[config.mk]
export PLATFORM = ihp-sg13g2
export DESIGN_NAME = imm_gen_pipe
export DESIGN_NICKNAME = d
export VERILOG_FILES = /design/src/rtl/imm_gen_pipe.sv
export SDC_FILE = /design/constraint.sdc
export NUM_CORES = 1
export LEC_CHECK = 0
export BUFFER_PORTS_ARGS = -buffer_cell sg13g2_buf_4
export CORE_UTILIZATION = 45
export CTS_CLUSTER_DIAMETER = 40
export DETAILED_ROUTE_END_ITERATION = 7
export GPL_TIMING_DRIVEN = 0
export PLACE_DENSITY_LB_ADDON = 0.1
export SLEW_MARGIN = 15
export SYNTH_ARGS = -nofsm -noshare
export SYNTH_HDL_FRONTEND = slang
export SYNTH_SLANG_ARGS = --single-unit
[constraint.sdc]
create_clock -name clk -period 1.8 [get_ports clk]
set_input_delay 0.27 -clock clk [delete_from_list [all_inputs] [get_ports clk]]
set_output_delay 0.27 -clock clk [all_outputs]
set_load 0.02 [all_outputs]
[src/rtl/imm_gen_pipe.sv]
`timescale 1ns/1ps
// -----------------------------------------------------------------------------
// imm_gen_pipe
//
// Pipelined RISC-V immediate generator for the decode stage. One instruction
// per cycle is accepted over a valid/ready handshake. The format is decoded
// from the opcode, and the sign-extended XLEN immediate, a format code and the
// caller's sideband tag are presented one cycle later. An output register plus
// a one-entry skid register keep the input ready registered while absorbing
// backpressure without losing or reordering entries.
//
// Parameters
//   XLEN   immediate/output width, 32 or 64
//   TAG_W  sideband tag width
//   CNT_W  statistics counter width (only meaningful with IMMGEN_STATS_EN)
//
// Optional feature macro: IMMGEN_STATS_EN
//   When defined, stat_total / stat_branch ports exist and count accepted
//   instructions (all / B-type), saturating, cleared synchronously by stat_clr.
//   When undefined, stat_clr is ignored and no counters are built.
//
// Ports
//   clk          rising-edge clock
//   rst_n        asynchronous active-low reset
//   in_valid     instruction present
//   in_ready     block can accept (registered)
//   in_instr     raw 32-bit instruction word
//   in_tag       sideband tag, passed through unchanged
//   out_valid    out_imm / out_type / out_tag valid
//   out_ready    consumer accepts
//   out_imm      sign-extended immediate
//   out_type     0 NONE, 1 I, 2 S, 3 B, 4 U, 5 J
//   out_tag      tag belonging to out_imm
//   stat_clr     synchronous counter clear
//   stat_total   accepted instructions   (IMMGEN_STATS_EN only)
//   stat_branch  accepted B-type instrs  (IMMGEN_STATS_EN only)
// -----------------------------------------------------------------------------
module imm_gen_pipe #(
  parameter int XLEN  = 32,
  parameter int TAG_W = 5,
  parameter int CNT_W = 16
) (
  input  logic             clk,
  input  logic             rst_n,
  input  logic             in_valid,
  output logic             in_ready,
  input  logic [31:0]      in_instr,
  input  logic [TAG_W-1:0] in_tag,
  output logic             out_valid,
  input  logic             out_ready,
  output logic [XLEN-1:0]  out_imm,
  output logic [2:0]       out_type,
  output logic [TAG_W-1:0] out_tag,
  input  logic             stat_clr
`ifdef IMMGEN_STATS_EN
  ,
  output logic [CNT_W-1:0] stat_total,
  output logic [CNT_W-1:0] stat_branch
`endif
);

  if (XLEN != 32 && XLEN != 64) begin : g_bad_xlen
    $error("imm_gen_pipe: XLEN must be 32 or 64");
  end

  typedef enum logic [2:0] {
    IMM_NONE = 3'd0,
    IMM_I    = 3'd1,
    IMM_S    = 3'd2,
    IMM_B    = 3'd3,
    IMM_U    = 3'd4,
    IMM_J    = 3'd5
  } imm_type_e;

  typedef struct packed {
    logic [XLEN-1:0]  imm;
    imm_type_e        typ;
    logic [TAG_W-1:0] tag;
  } entry_t;

  localparam logic [6:0] OP_IMM    = 7'b0010011;
  localparam logic [6:0] OP_LOAD   = 7'b0000011;
  localparam logic [6:0] OP_JALR   = 7'b1100111;
  localparam logic [6:0] OP_STORE  = 7'b0100011;
  localparam logic [6:0] OP_BRANCH = 7'b1100011;
  localparam logic [6:0] OP_LUI    = 7'b0110111;
  localparam logic [6:0] OP_AUIPC  = 7'b0010111;
  localparam logic [6:0] OP_JAL    = 7'b1101111;

  // ---------------------------------------------------------------------------
  // Decode. Every format is first assembled as a sign-extended 32-bit value;
  // the final signed width cast then extends bit 31 up to XLEN, which is what
  // the U format needs on RV64 and is a no-op on RV32.
  // ---------------------------------------------------------------------------
  logic [31:0] imm32;
  imm_type_e   dec_type;
  entry_t      dec;

  // NOTE: every signal driven here gets a default first, so no path through
  // the case can leave it unassigned and infer a latch.
  always_comb begin
    imm32    = '0;
    dec_type = IMM_NONE;
    unique case (in_instr[6:0])
      OP_IMM, OP_LOAD, OP_JALR: begin
        imm32    = {{20{in_instr[31]}}, in_instr[31:20]};
        dec_type = IMM_I;
      end
      OP_STORE: begin
        imm32    = {{20{in_instr[31]}}, in_instr[31:25], in_instr[11:7]};
        dec_type = IMM_S;
      end
      OP_BRANCH: begin
        imm32    = {{19{in_instr[31]}}, in_instr[31], in_instr[7],
                    in_instr[30:25], in_instr[11:8], 1'b0};
        dec_type = IMM_B;
      end
      OP_LUI, OP_AUIPC: begin
        imm32    = {in_instr[31:12], 12'b0};
        dec_type = IMM_U;
      end
      OP_JAL: begin
        imm32    = {{11{in_instr[31]}}, in_instr[31], in_instr[19:12],
                    in_instr[20], in_instr[30:21], 1'b0};
        dec_type = IMM_J;
      end
      default: begin
        // Unknown opcodes still flow through the pipe as NONE with imm 0.
        imm32    = '0;
        dec_type = IMM_NONE;
      end
    endcase
  end

  always_comb begin
    dec.imm = XLEN'($signed(imm32));
    dec.typ = dec_type;
    dec.tag = in_tag;
  end

  // ---------------------------------------------------------------------------
  // Output register O and skid register K.
  // in_ready is just !k_valid, so it comes straight from a flop. While K is
  // full the input is closed; the next free output slot drains K into O.
  // ---------------------------------------------------------------------------
  logic   o_valid;
  entry_t o_data;
  logic   k_valid;
  entry_t k_data;

  logic accept;
  logic o_free;    // O is empty or is being consumed this cycle
  logic k_to_o;
  logic dec_to_o;
  logic dec_to_k;

  always_comb begin
    accept   = in_valid && !k_valid;
    o_free   = !o_valid || out_ready;
    k_to_o   = o_free && k_valid;
    dec_to_o = o_free && !k_valid && accept;
    dec_to_k = !o_free && accept;
  end

  // NOTE: sequential state is updated with non-blocking assignments only, so
  // every flop samples the pre-edge values regardless of statement order.
  always_ff @(posedge clk or negedge rst_n) begin
    if (!rst_n) begin
      o_valid <= 1'b0;
      o_data  <= '0;
      k_valid <= 1'b0;
    end else begin
      if (o_free) begin
        o_valid <= k_valid || accept;
      end
      if (k_to_o) begin
        o_data <= k_data;
      end else if (dec_to_o) begin
        o_data <= dec;
      end

      if (k_to_o) begin
        k_valid <= 1'b0;
      end else if (dec_to_k) begin
        k_valid <= 1'b1;
      end
    end
  end

  // NOTE: the skid payload has no reset on purpose; it is only ever read when
  // k_valid is set, and k_valid itself is reset.
  always_ff @(posedge clk) begin
    if (dec_to_k) begin
      k_data <= dec;
    end
  end

  assign in_ready  = !k_valid;
  assign out_valid = o_valid;
  assign out_imm   = o_data.imm;
  assign out_type  = o_data.typ;
  assign out_tag   = o_data.tag;

  // ---------------------------------------------------------------------------
  // Optional statistics. Clear has priority over a same-cycle accept.
  // ---------------------------------------------------------------------------
`ifdef IMMGEN_STATS_EN
  logic [CNT_W-1:0] cnt_total;
  logic [CNT_W-1:0] cnt_branch;

  always_ff @(posedge clk or negedge rst_n) begin
    if (!rst_n) begin
      cnt_total  <= '0;
      cnt_branch <= '0;
    end else if (stat_clr) begin
      cnt_total  <= '0;
      cnt_branch <= '0;
    end else if (accept) begin
      if (!(&cnt_total)) begin
        cnt_total <= cnt_total + CNT_W'(1);
      end
      if (dec_type == IMM_B && !(&cnt_branch)) begin
        cnt_branch <= cnt_branch + CNT_W'(1);
      end
    end
  end

  assign stat_total  = cnt_total;
  assign stat_branch = cnt_branch;
`else
  // Counters are not built; the clear input and counter width are unused.
  logic              unused_stat_clr;
  localparam int     unused_cnt_w = CNT_W;
  assign unused_stat_clr = stat_clr;
`endif

endmodule

==> impl_metrics.tcl, run 1 <==
set metrics [dict create \
    cts.root.buffer_cell "buf_4" \
    post-place-cells 565 \
    finalNonFillerCells 596 \
    dieArea_um2 26100 \
    grt_pass1_wl_um 25300 \
    drv_fanout 1 \
    worstHoldPathCells 3 \
    drive_above_1_share 0.221 \
    rr_worst_depth 9 \
    pin_count 84 \
    leakage_uw 0.450 \
    final_cell_mix "86 x buf_4, 82 x dfrbpq_1, 66 x a22oi_1" \
    rsz0062_at_grt "false" \
    clk_pin_slew_ns 0.04 \
    crit_slowest_cell "dfrbpq_1" \
    cts_made_buffers 17 \
    htreeDepth 4 \
    tap_cells 0 \
    grt_overflow_total 0 \
    antenna_found_initial 0 \
    relSlewSlack 0.870 \
    cp-start-kind "flop" \
    min_period_ns 1.61 \
    outcome "finished, violations left" \
    drt.antenna.violating_nets 0 \
    grt_pass1_vias 3718 \
    final_hold_viol_count 0 \
    drt_wl_total_um 16100 \
    crit_buf_inv 6 \
    drc 0 \
    metal4_usage 0 \
    min-delay-start "in_instr[15]" \
    worstPathArrival_ns 1.81 \
    hold_slack_ns 0.0922 \
    worstPathRequired_ns 2.00 \
    synth_cells 413 \
    grtUsageTotal 0.0865 \
    dp_hpwl_um 12800 \
    drt_iter0_markers 239 \
    synth.avg_cell_area_um2 17.4 \
    cp_top_family "buffers and inverters" \
    tritoncts "built" \
    n_antenna_cell 0 \
    cpPeakStageDelay_ns 0.20 \
    cp-end-kind "flop" \
    cts_resized 0 \
    use_metal2 0.226 \
    cts_hold_buf 0 \
    grt_busiest_layer "Metal2" \
    min_path_type "input pin to flop" \
    drv_slew 0 \
    initial_core_util 0.458 \
    worstSkewPairLatency_ns 0.34 \
    hold_end "k_data[23]" \
    p_total_uw 4780 \
    fin_skew_ns 0.00228 \
    nNetsFinal 626 \
    critical_path_class "flop to flop" \
    finalCritPeriodShare 0.896 \
    grt_max_degree 17 \
    core_area_um2 15700 \
    violations "fanout limit" \
    r2r_slack_ns 0.19 \
    grtUsagemetal3 0.131 \
    max-vdd-ir-drop_mv 5.53 \
    gp_congestion 0.492 \
    r2r_start "out_valid" \
    synth.distinct_cells 31 \
    crit_fanout 8 \
    port_buffers 82 \
    p_per_area_nw_per_um2 510 \
    netlist_area_um2 7190 \
    final_common_cell "buf_4" \
    postLayoutCoreUtil 0.597 \
    viasPerCell 5.99 \
    fmax_mhz 620 \
    synthToLayoutAreaGrowth_pct 30.1 \
    dr_total_vias 3568 \
    yosysWarnings 1 \
    r2r-end "k_data[31]" \
    crit_path_cell_trace "nor2b_1, buf_2, buf_1, nand3_1, buf_2, buf_1, buf_2, buf_1, a22oi_1" \
    cts.sinks 82 \
    cts_setup_buffers 0 \
    maxCapViolations 0 \
    setup_viol 0 \
    dr.pass1.iters 4 \
    yosysSeqAreaShare 0.559 \
    cts_buffer_depth 2 \
    yosys_register_bits 82 \
    die_x_um 161 \
    post_drt_wl_per_cell_um 27.0 \
    worstMarginPinSlew_ns 0.325 \
    die_h_um 161 \
    row_count 33 \
]
cell type report:
type | instances | area, um2
Fill cell | 874 | 6330
Sequential cell | 82 | 4020
Multi-Input combinational cell | 274 | 2700
Timing Repair Buffer | 113 | 1420
Clock buffer | 17 | 392
Buffer | 27 | 312
Tie cell | 40 | 290
Inverter | 29 | 158
Clock inverter | 14 | 76.2
per-layer routing:
layer,vias to the layer above,part of all wire,routed length [um]
Metal1,1843,-,-
Metal5,-,0,0
Metal3,70,0.43,6970
Metal4,0,0.016,250
Metal2,1655,0.55,8880
Yosys cell counts, drive strengths merged:
| library cell | count | share of area |
|---|---|---|
| inv | 29 | 0.022 |
| nand3b | 2 | 0.0035 |
| nor2 | 15 | 0.016 |
| buf | 27 | 0.043 |
| a221oi | 1 | 0.0020 |
| nor4 | 1 | 0.0030 |
| or4 | 2 | 0.0040 |
| or3 | 2 | 0.0035 |
| o21ai | 36 | 0.045 |
| and2 | 9 | 0.011 |
| dfrbpq | 82 | 0.56 |
| or2 | 3 | 0.0038 |
| nand4 | 9 | 0.014 |
| a21o | 9 | 0.016 |
| tiehi | 1 | 0.0010 |
| nand2b | 3 | 0.0038 |
| nor2b | 13 | 0.017 |
| nand3 | 12 | 0.015 |
| mux2 | 11 | 0.028 |
| a21oi | 5 | 0.0063 |
| a22oi | 66 | 0.10 |
| nor3 | 7 | 0.0098 |
| nand2 | 68 | 0.074 |
power by group:
group	switching, uW	internal, uW	total (uW)
clock network	506	694	1200
registers	91.3	2790	2880
logic	365	327	692
total	962	3810	4780
stage by stage:
step           setup WS [ns]  setup TNS (ns)  cell area, um2
2_1_floorplan          0.710               0            7480
3_3_place_gp           0.431               0            8670
3_5_place_dp         -0.0992          -0.688            8890
4_1_cts                0.195               0            9360
5_1_grt               0.0654               0            9360
6_report               0.188               0            9360
flip-flops by register name, indices dropped and copies added (netlist names):
| signal | count |
|---|---|
| out_tag | 5 |
| k_valid | 1 |
| out_imm | 32 |
| out_valid | 1 |
| k_data | 40 |
| out_type | 3 |
worst reg2reg max path, delay by kind of cell, from the launching register on:
kind                   cells  stage delay, ns
AOI/OAI and AO/OA          1            0.13
and+or+nand+nor            2            0.29
DFF                        1            0.20
buffers and inverters      6            0.86
kinds of logic (layout without fill, tap and decap cells):
logic type / count (synthesis) / after routing / share of synthesized area
AND/OR/NAND/NOR: 146 / 146 / 0.178
AO/OA/AOI/OAI: 117 / 117 / 0.169
flip-flops: 82 / 82 / 0.559
buffers and inverters: 56 / 200 / 0.0654
multiplexers: 11 / 11 / 0.0278
other: 1 / 40 / 0.00101
how the worst max path moves through the flow:
stage | start | to | cells after the start
final | out_valid | k_data[31] | 9
after global routing | out_valid | out_type[1] | 10
after CTS | out_valid | out_imm[29] | 10
after detailed placement | in_instr[3] | k_data[20] | 10
after global placement | in_instr[3] | k_data[21] | 8
after floorplan | in_instr[3] | k_data[20] | 7
No activity file was read; power rests on OpenSTA's default activity.
==> inputs of run 2 (changes only) <==
--- a/config.mk
+++ b/config.mk
@@ -5,10 +5,10 @@
 export SDC_FILE = /design/constraint.sdc
 export NUM_CORES = 1
 export LEC_CHECK = 0
-export BUFFER_PORTS_ARGS = -buffer_cell sg13g2_buf_4
 export CORE_UTILIZATION = 45
 export CTS_CLUSTER_DIAMETER = 40
 export DETAILED_ROUTE_END_ITERATION = 7
+export DONT_BUFFER_PORTS = 1
 export GPL_TIMING_DRIVEN = 0
 export PLACE_DENSITY_LB_ADDON = 0.1
 export SLEW_MARGIN = 15
==> constraint.sdc (replaced) <==
create_clock -name clk -period 1.8 [get_ports clk]
set_input_delay 0.27 -clock clk [delete_from_list [all_inputs] [get_ports clk]]
set_output_delay 0.27 -clock clk [all_outputs]
set_load 0.01 [all_outputs]
==> impl_metrics.tcl, run 2 (synthesis gave the netlist of run 1 again) <==
set metrics [dict create \
    worstMarginPinSlew_ns 0.341 \
    drv_fanout 1 \
    nFillCells 893 \
    grt_pass1_vias 3291 \
    rsz0062_at_grt "false" \
    multi_input_area_um2 2700 \
    violations "fanout limit" \
    die_h_um 161 \
    dp_hpwl_um 12000 \
    worst_slack_ns 0.180 \
    drv_slew 0 \
    leakage_uw 0.512 \
    largest_reg_flops 40 \
    setup_viol 0 \
    tap_cells 0 \
    viasPerCell 6.46 \
    p_int_uw 3650 \
    pwr-share-clk 0.267 \
    postLayoutCoreUtil 0.519 \
    synthToLayoutAreaGrowth_pct 13.1 \
    clk_pin_slew_ns 0.04 \
    drive_above_1_share 0.100 \
    final_hold_viol_count 0 \
    antenna_found_initial 0 \
    cp-start-kind "flop" \
    worstPathRequired_ns 2.00 \
    dpl_worst_slack_ns -0.0380 \
    critical_path_class "flop to flop" \
    drt.antenna.violating_nets 0 \
    dieArea_um2 26100 \
    relSlewSlack 0.864 \
    cts_buffer_depth 2 \
    final_common_cell "dfrbpq_1" \
    max-vdd-ir-drop_mv 12.4 \
    row_count 33 \
    cpPeakStageDelay_ns 0.22 \
    die_x_um 161 \
    port_buffers 0 \
    final_cell_mix "82 x dfrbpq_1, 66 x a22oi_1, 58 x nand2_1" \
    route.metal4.wl_um 334 \
    p_sw_frac 0.191 \
    worstPathArrival_ns 1.82 \
    maxCapViolations 0 \
    regArea_um2 4020 \
    tritoncts "built" \
    cts.sinks 82 \
    p_per_area_nw_per_um2 554 \
    cts_setup_buffers 0 \
    grtUsageTotal 0.0843 \
    post_drt_wl_per_cell_um 30.6 \
    n_antenna_cell 0 \
    grt_pass1_wl_um 24200 \
    dr_wl_metal3_um 6660 \
    fin_skew_ns 0.00423 \
    initial_core_util 0.458 \
    drt_iter0_markers 142 \
    fmax_mhz 617 \
    crit_path_cell_trace "nor2b_1, buf_2, buf_1, nor2_1, buf_2, buf_1, buf_2, buf_1, a22oi_1, o21ai_1" \
    worstSkewPairLatency_ns 0.34 \
    metal2_length_um 8570 \
    grt_overflow_total 0 \
    min_period_ns 1.62 \
    power_switching_uw 859 \
    dr.pass1.iters 4 \
    core_area_um2 15700 \
    outcome "finished, violations left" \
    crit_slowest_cell "buf_1" \
    finalCritPeriodShare 0.900 \
    min_path_type "input pin to asynchronous set/reset pin" \
    gp_congestion 0.509 \
    seqPwrFrac 0.649 \
    cts.root.buffer_cell "buf_4" \
    nNetsFinal 538 \
    htreeDepth 4 \
    drt_wl_total_um 15600 \
    grt_max_degree 43 \
    dr_total_vias 3281 \
    cp-end-kind "flop" \
    largest_register "k_data" \
    pin_count 84 \
    drc 0 \
    crit_fanout 8 \
    cts_made_buffers 17 \
    comb_power_share 0.084 \
]
run 2: cell type report:
class	count	area share
Sequential cell	82	0.494
Multi-Input combinational cell	274	0.332
Clock buffer	17	0.0482
Buffer	27	0.0384
Tie cell	40	0.0357
Timing Repair Buffer	25	0.0236
Inverter	29	0.0194
Clock inverter	14	0.00937
run 2: through the flow:
step	hold slack (ns)	std cells	power [uW]	cell area [um2]	TNS, ns
2_1_floorplan	0.263	452	3190	7480	0
3_3_place_gp	0.274	452	3300	7480	0
3_5_place_dp	0.280	476	3330	7650	-0.183
4_1_cts	0.0121	507	4540	8120	0
5_1_grt	0.000719	508	4690	8140	0
6_report	0.0299	508	4510	8140	0
run 2: power by group through the flow:
stage	combinational (uW)	sequential, uW	clock, uW
6_report	380	2930	1200
3_5_place_dp	374	2960	0
4_1_cts	377	2930	1230
3_3_place_gp	350	2950	0
2_1_floorplan	281	2910	0
5_1_grt	434	2950	1310
run 2: path summary, 6_finish.rpt:
| check | from | to | slack (ns) | cells past startpoint |
|---|---|---|---|---|
| setup / recovery | out_valid | out_imm[4] | 0.18 | 10 |
| hold / removal | rst_n | out_imm[29] | 0.03 | 0 |
| setup reg to reg | out_valid | out_imm[4] | 0.18 | 10 |
| hold reg to reg | k_data[11] | k_data[11] | 0.29 | 2 |
| max in group asynchronous | rst_n | out_imm[13] | 1.73 | 0 |
| min in group clk | in_instr[17] | k_data[25] | 0.03 | 2 |
run 2: per-layer routing:
layer,GRT usage,vias up,share of wire
Metal5,0,-,0
Metal4,0,0,0.021
Metal2,0.221,1560,0.55
Metal3,0.128,61,0.43
Metal1,-,1660,-
run 2: worst max-delay path, delay by kind of cell (launching register included):
kind / cells / cell delay (ns)
AO/OA/AOI/OAI: 2 / 0.18
buffers and inverters: 6 / 0.90
flip-flops: 1 / 0.21
AND/OR/NAND/NOR: 2 / 0.19
run 2: what timing repair did:
action                     CTS  global route
hold endpoints to repair     0             1
setup endpoints to repair    0             2
hold buffers                 0             1
gates resized for setup      0             1
==> inputs of run 3 (changes only) <==
--- a/config.mk
+++ b/config.mk
@@ -5,12 +5,13 @@
 export SDC_FILE = /design/constraint.sdc
 export NUM_CORES = 1
 export LEC_CHECK = 0
+export CORE_ASPECT_RATIO = 1.1
 export CORE_UTILIZATION = 45
 export CTS_CLUSTER_DIAMETER = 40
 export DETAILED_ROUTE_END_ITERATION = 7
 export DONT_BUFFER_PORTS = 1
 export GPL_TIMING_DRIVEN = 0
-export PLACE_DENSITY_LB_ADDON = 0.1
+export PLACE_DENSITY = 0.66
 export SLEW_MARGIN = 15
 export SYNTH_ARGS = -nofsm -noshare
 export SYNTH_HDL_FRONTEND = slang
==> impl_metrics.tcl, run 3 (synthesis gave the netlist of run 1 again) <==
set metrics [dict create \
    min_path_type "input pin to asynchronous set/reset pin" \
    cp-start-kind "flop" \
    antenna_found_initial 0 \
    dp_hpwl_um 12300 \
    n_antenna_cell 0 \
    drive_above_1_share 0.102 \
    violations "fanout limit" \
    core_area_um2 15400 \
    largest_register "k_data" \
    rsz0062_at_grt "false" \
    die_h_um 168 \
    die_x_um 156 \
    maxCapViolations 0 \
    gp_congestion 0.509 \
    outcome "finished, violations left" \
    initial_core_util 0.466 \
    finalCritPeriodShare 0.923 \
    grtUsageTotal 0.0850 \
    synthToLayoutAreaGrowth_pct 13.1 \
    grt_pass1_vias 3356 \
    p_total_uw 4500 \
    setup_viol 0 \
    relSlewSlack 0.882 \
    tap_cells 0 \
    row_count 34 \
    grt_max_degree 43 \
    worstSkewPairLatency_ns 0.34 \
    r2r-end "k_data[10]" \
    drv_fanout 1 \
    drt_wl_total_um 15900 \
    worstPathRequired_ns 2.00 \
    dr_total_vias 3388 \
    cts_setup_buffers 0 \
    final_cell_mix "82 x dfrbpq_1, 66 x a22oi_1, 58 x nand2_1" \
    fmax_mhz 602 \
    drt_iter0_markers 171 \
    hold_slack_ns 0.0271 \
    largest_reg_flops 40 \
    drc 0 \
    nNetsFinal 538 \
    grt_overflow_total 0 \
    dr_wl_metal3_um 6770 \
    leakage_uw 0.498 \
    post_drt_wl_per_cell_um 31.3 \
    max-vdd-ir-drop_mv 6.38 \
    cts_made_buffers 17 \
    min_period_ns 1.66 \
    r2r_start "out_valid" \
    worstMarginPinSlew_ns 0.297 \
    worstPathArrival_ns 1.86 \
    metal2_length_um 8370 \
    rr_worst_depth 9 \
    cts.sinks 82 \
    p_per_area_nw_per_um2 553 \
    cts.root.buffer_cell "buf_4" \
    viasPerCell 6.67 \
    port_buffers 0 \
    final_hold_viol_count 0 \
    crit_fanout 8 \
    critical_path_class "flop to flop" \
    final_common_cell "dfrbpq_1" \
    cts_buffer_depth 2 \
    pin_count 84 \
    dr.pass1.iters 4 \
    r2r_slack_ns 0.14 \
    htreeDepth 4 \
    cp-end-kind "flop" \
    drv_slew 0 \
    postLayoutCoreUtil 0.528 \
    fin_skew_ns 0.00717 \
    clk_pin_slew_ns 0.04 \
    drt.antenna.violating_nets 0 \
    dieArea_um2 26100 \
    tritoncts "built" \
    route.metal4.wl_um 753 \
    grt_pass1_wl_um 24500 \
]
[run 3: how the worst max path moves through the flow]
stage             endpoint  cells after the start  slack [ns]        start
2_1_floorplan   k_data[20]                      7        0.71  in_instr[3]
3_3_place_gp    k_data[27]                      7        0.52  in_instr[3]
3_5_place_dp    k_data[22]                      9       -0.03  in_instr[3]
4_1_cts        out_imm[30]                     10        0.11    out_valid
5_1_grt         k_data[33]                      9       0.009    out_valid
6_report        k_data[10]                      9        0.14    out_valid
[run 3: worst max-delay path: stages, from the launching register on]
cell and delay, ns:
dfrbpq_1 0.23, nor2b_1 0.12, buf_2 0.10, buf_1 0.18
nand3_1 0.17, buf_2 0.13, buf_1 0.16, buf_2 0.13
buf_1 0.17, o21ai_1 0.13
[run 3: per-layer routing]
layer   vias up  global-route usage  share of wire
Metal2     1625               0.218           0.53
Metal3      102               0.127           0.43
Metal4        0             0.00447          0.047
Metal1     1661                   -              -
Metal5        -                   0              0
[run 3: what timing repair did]
item / CTS / global route
gates resized for setup: 0 / 2
hold endpoints to repair: 0 / 1
setup endpoints to repair: 0 / 5
hold buffers: 0 / 1
[run 3: area by class of cell]
class | count | area [um2]
fillers | 857 | 7280
flip-flops and latches | 82 | 4020
multi-input cells | 274 | 2700
clock buffers | 17 | 392
plain buffers | 27 | 312
tie cells | 40 | 290
repair buffers | 25 | 194
inverters | 29 | 158
clock inverters | 14 | 76.2
[run 3: metrics by stage]
stage | cells | setup slack, ns | instance area (um2) | setup TNS (ns)
2_1_floorplan | 452 | 0.710 | 7480 | 0
3_3_place_gp | 452 | 0.518 | 7480 | 0
3_5_place_dp | 476 | -0.0323 | 7650 | -0.168
4_1_cts | 507 | 0.107 | 8120 | 0
5_1_grt | 508 | 0.00853 | 8140 | 0
6_report | 508 | 0.139 | 8140 | 0
[run 3: power breakdown]
group | internal (uW) | switching, uW
Sequential | 2790 | 133
Clock | 694 | 493
Combinational | 161 | 224
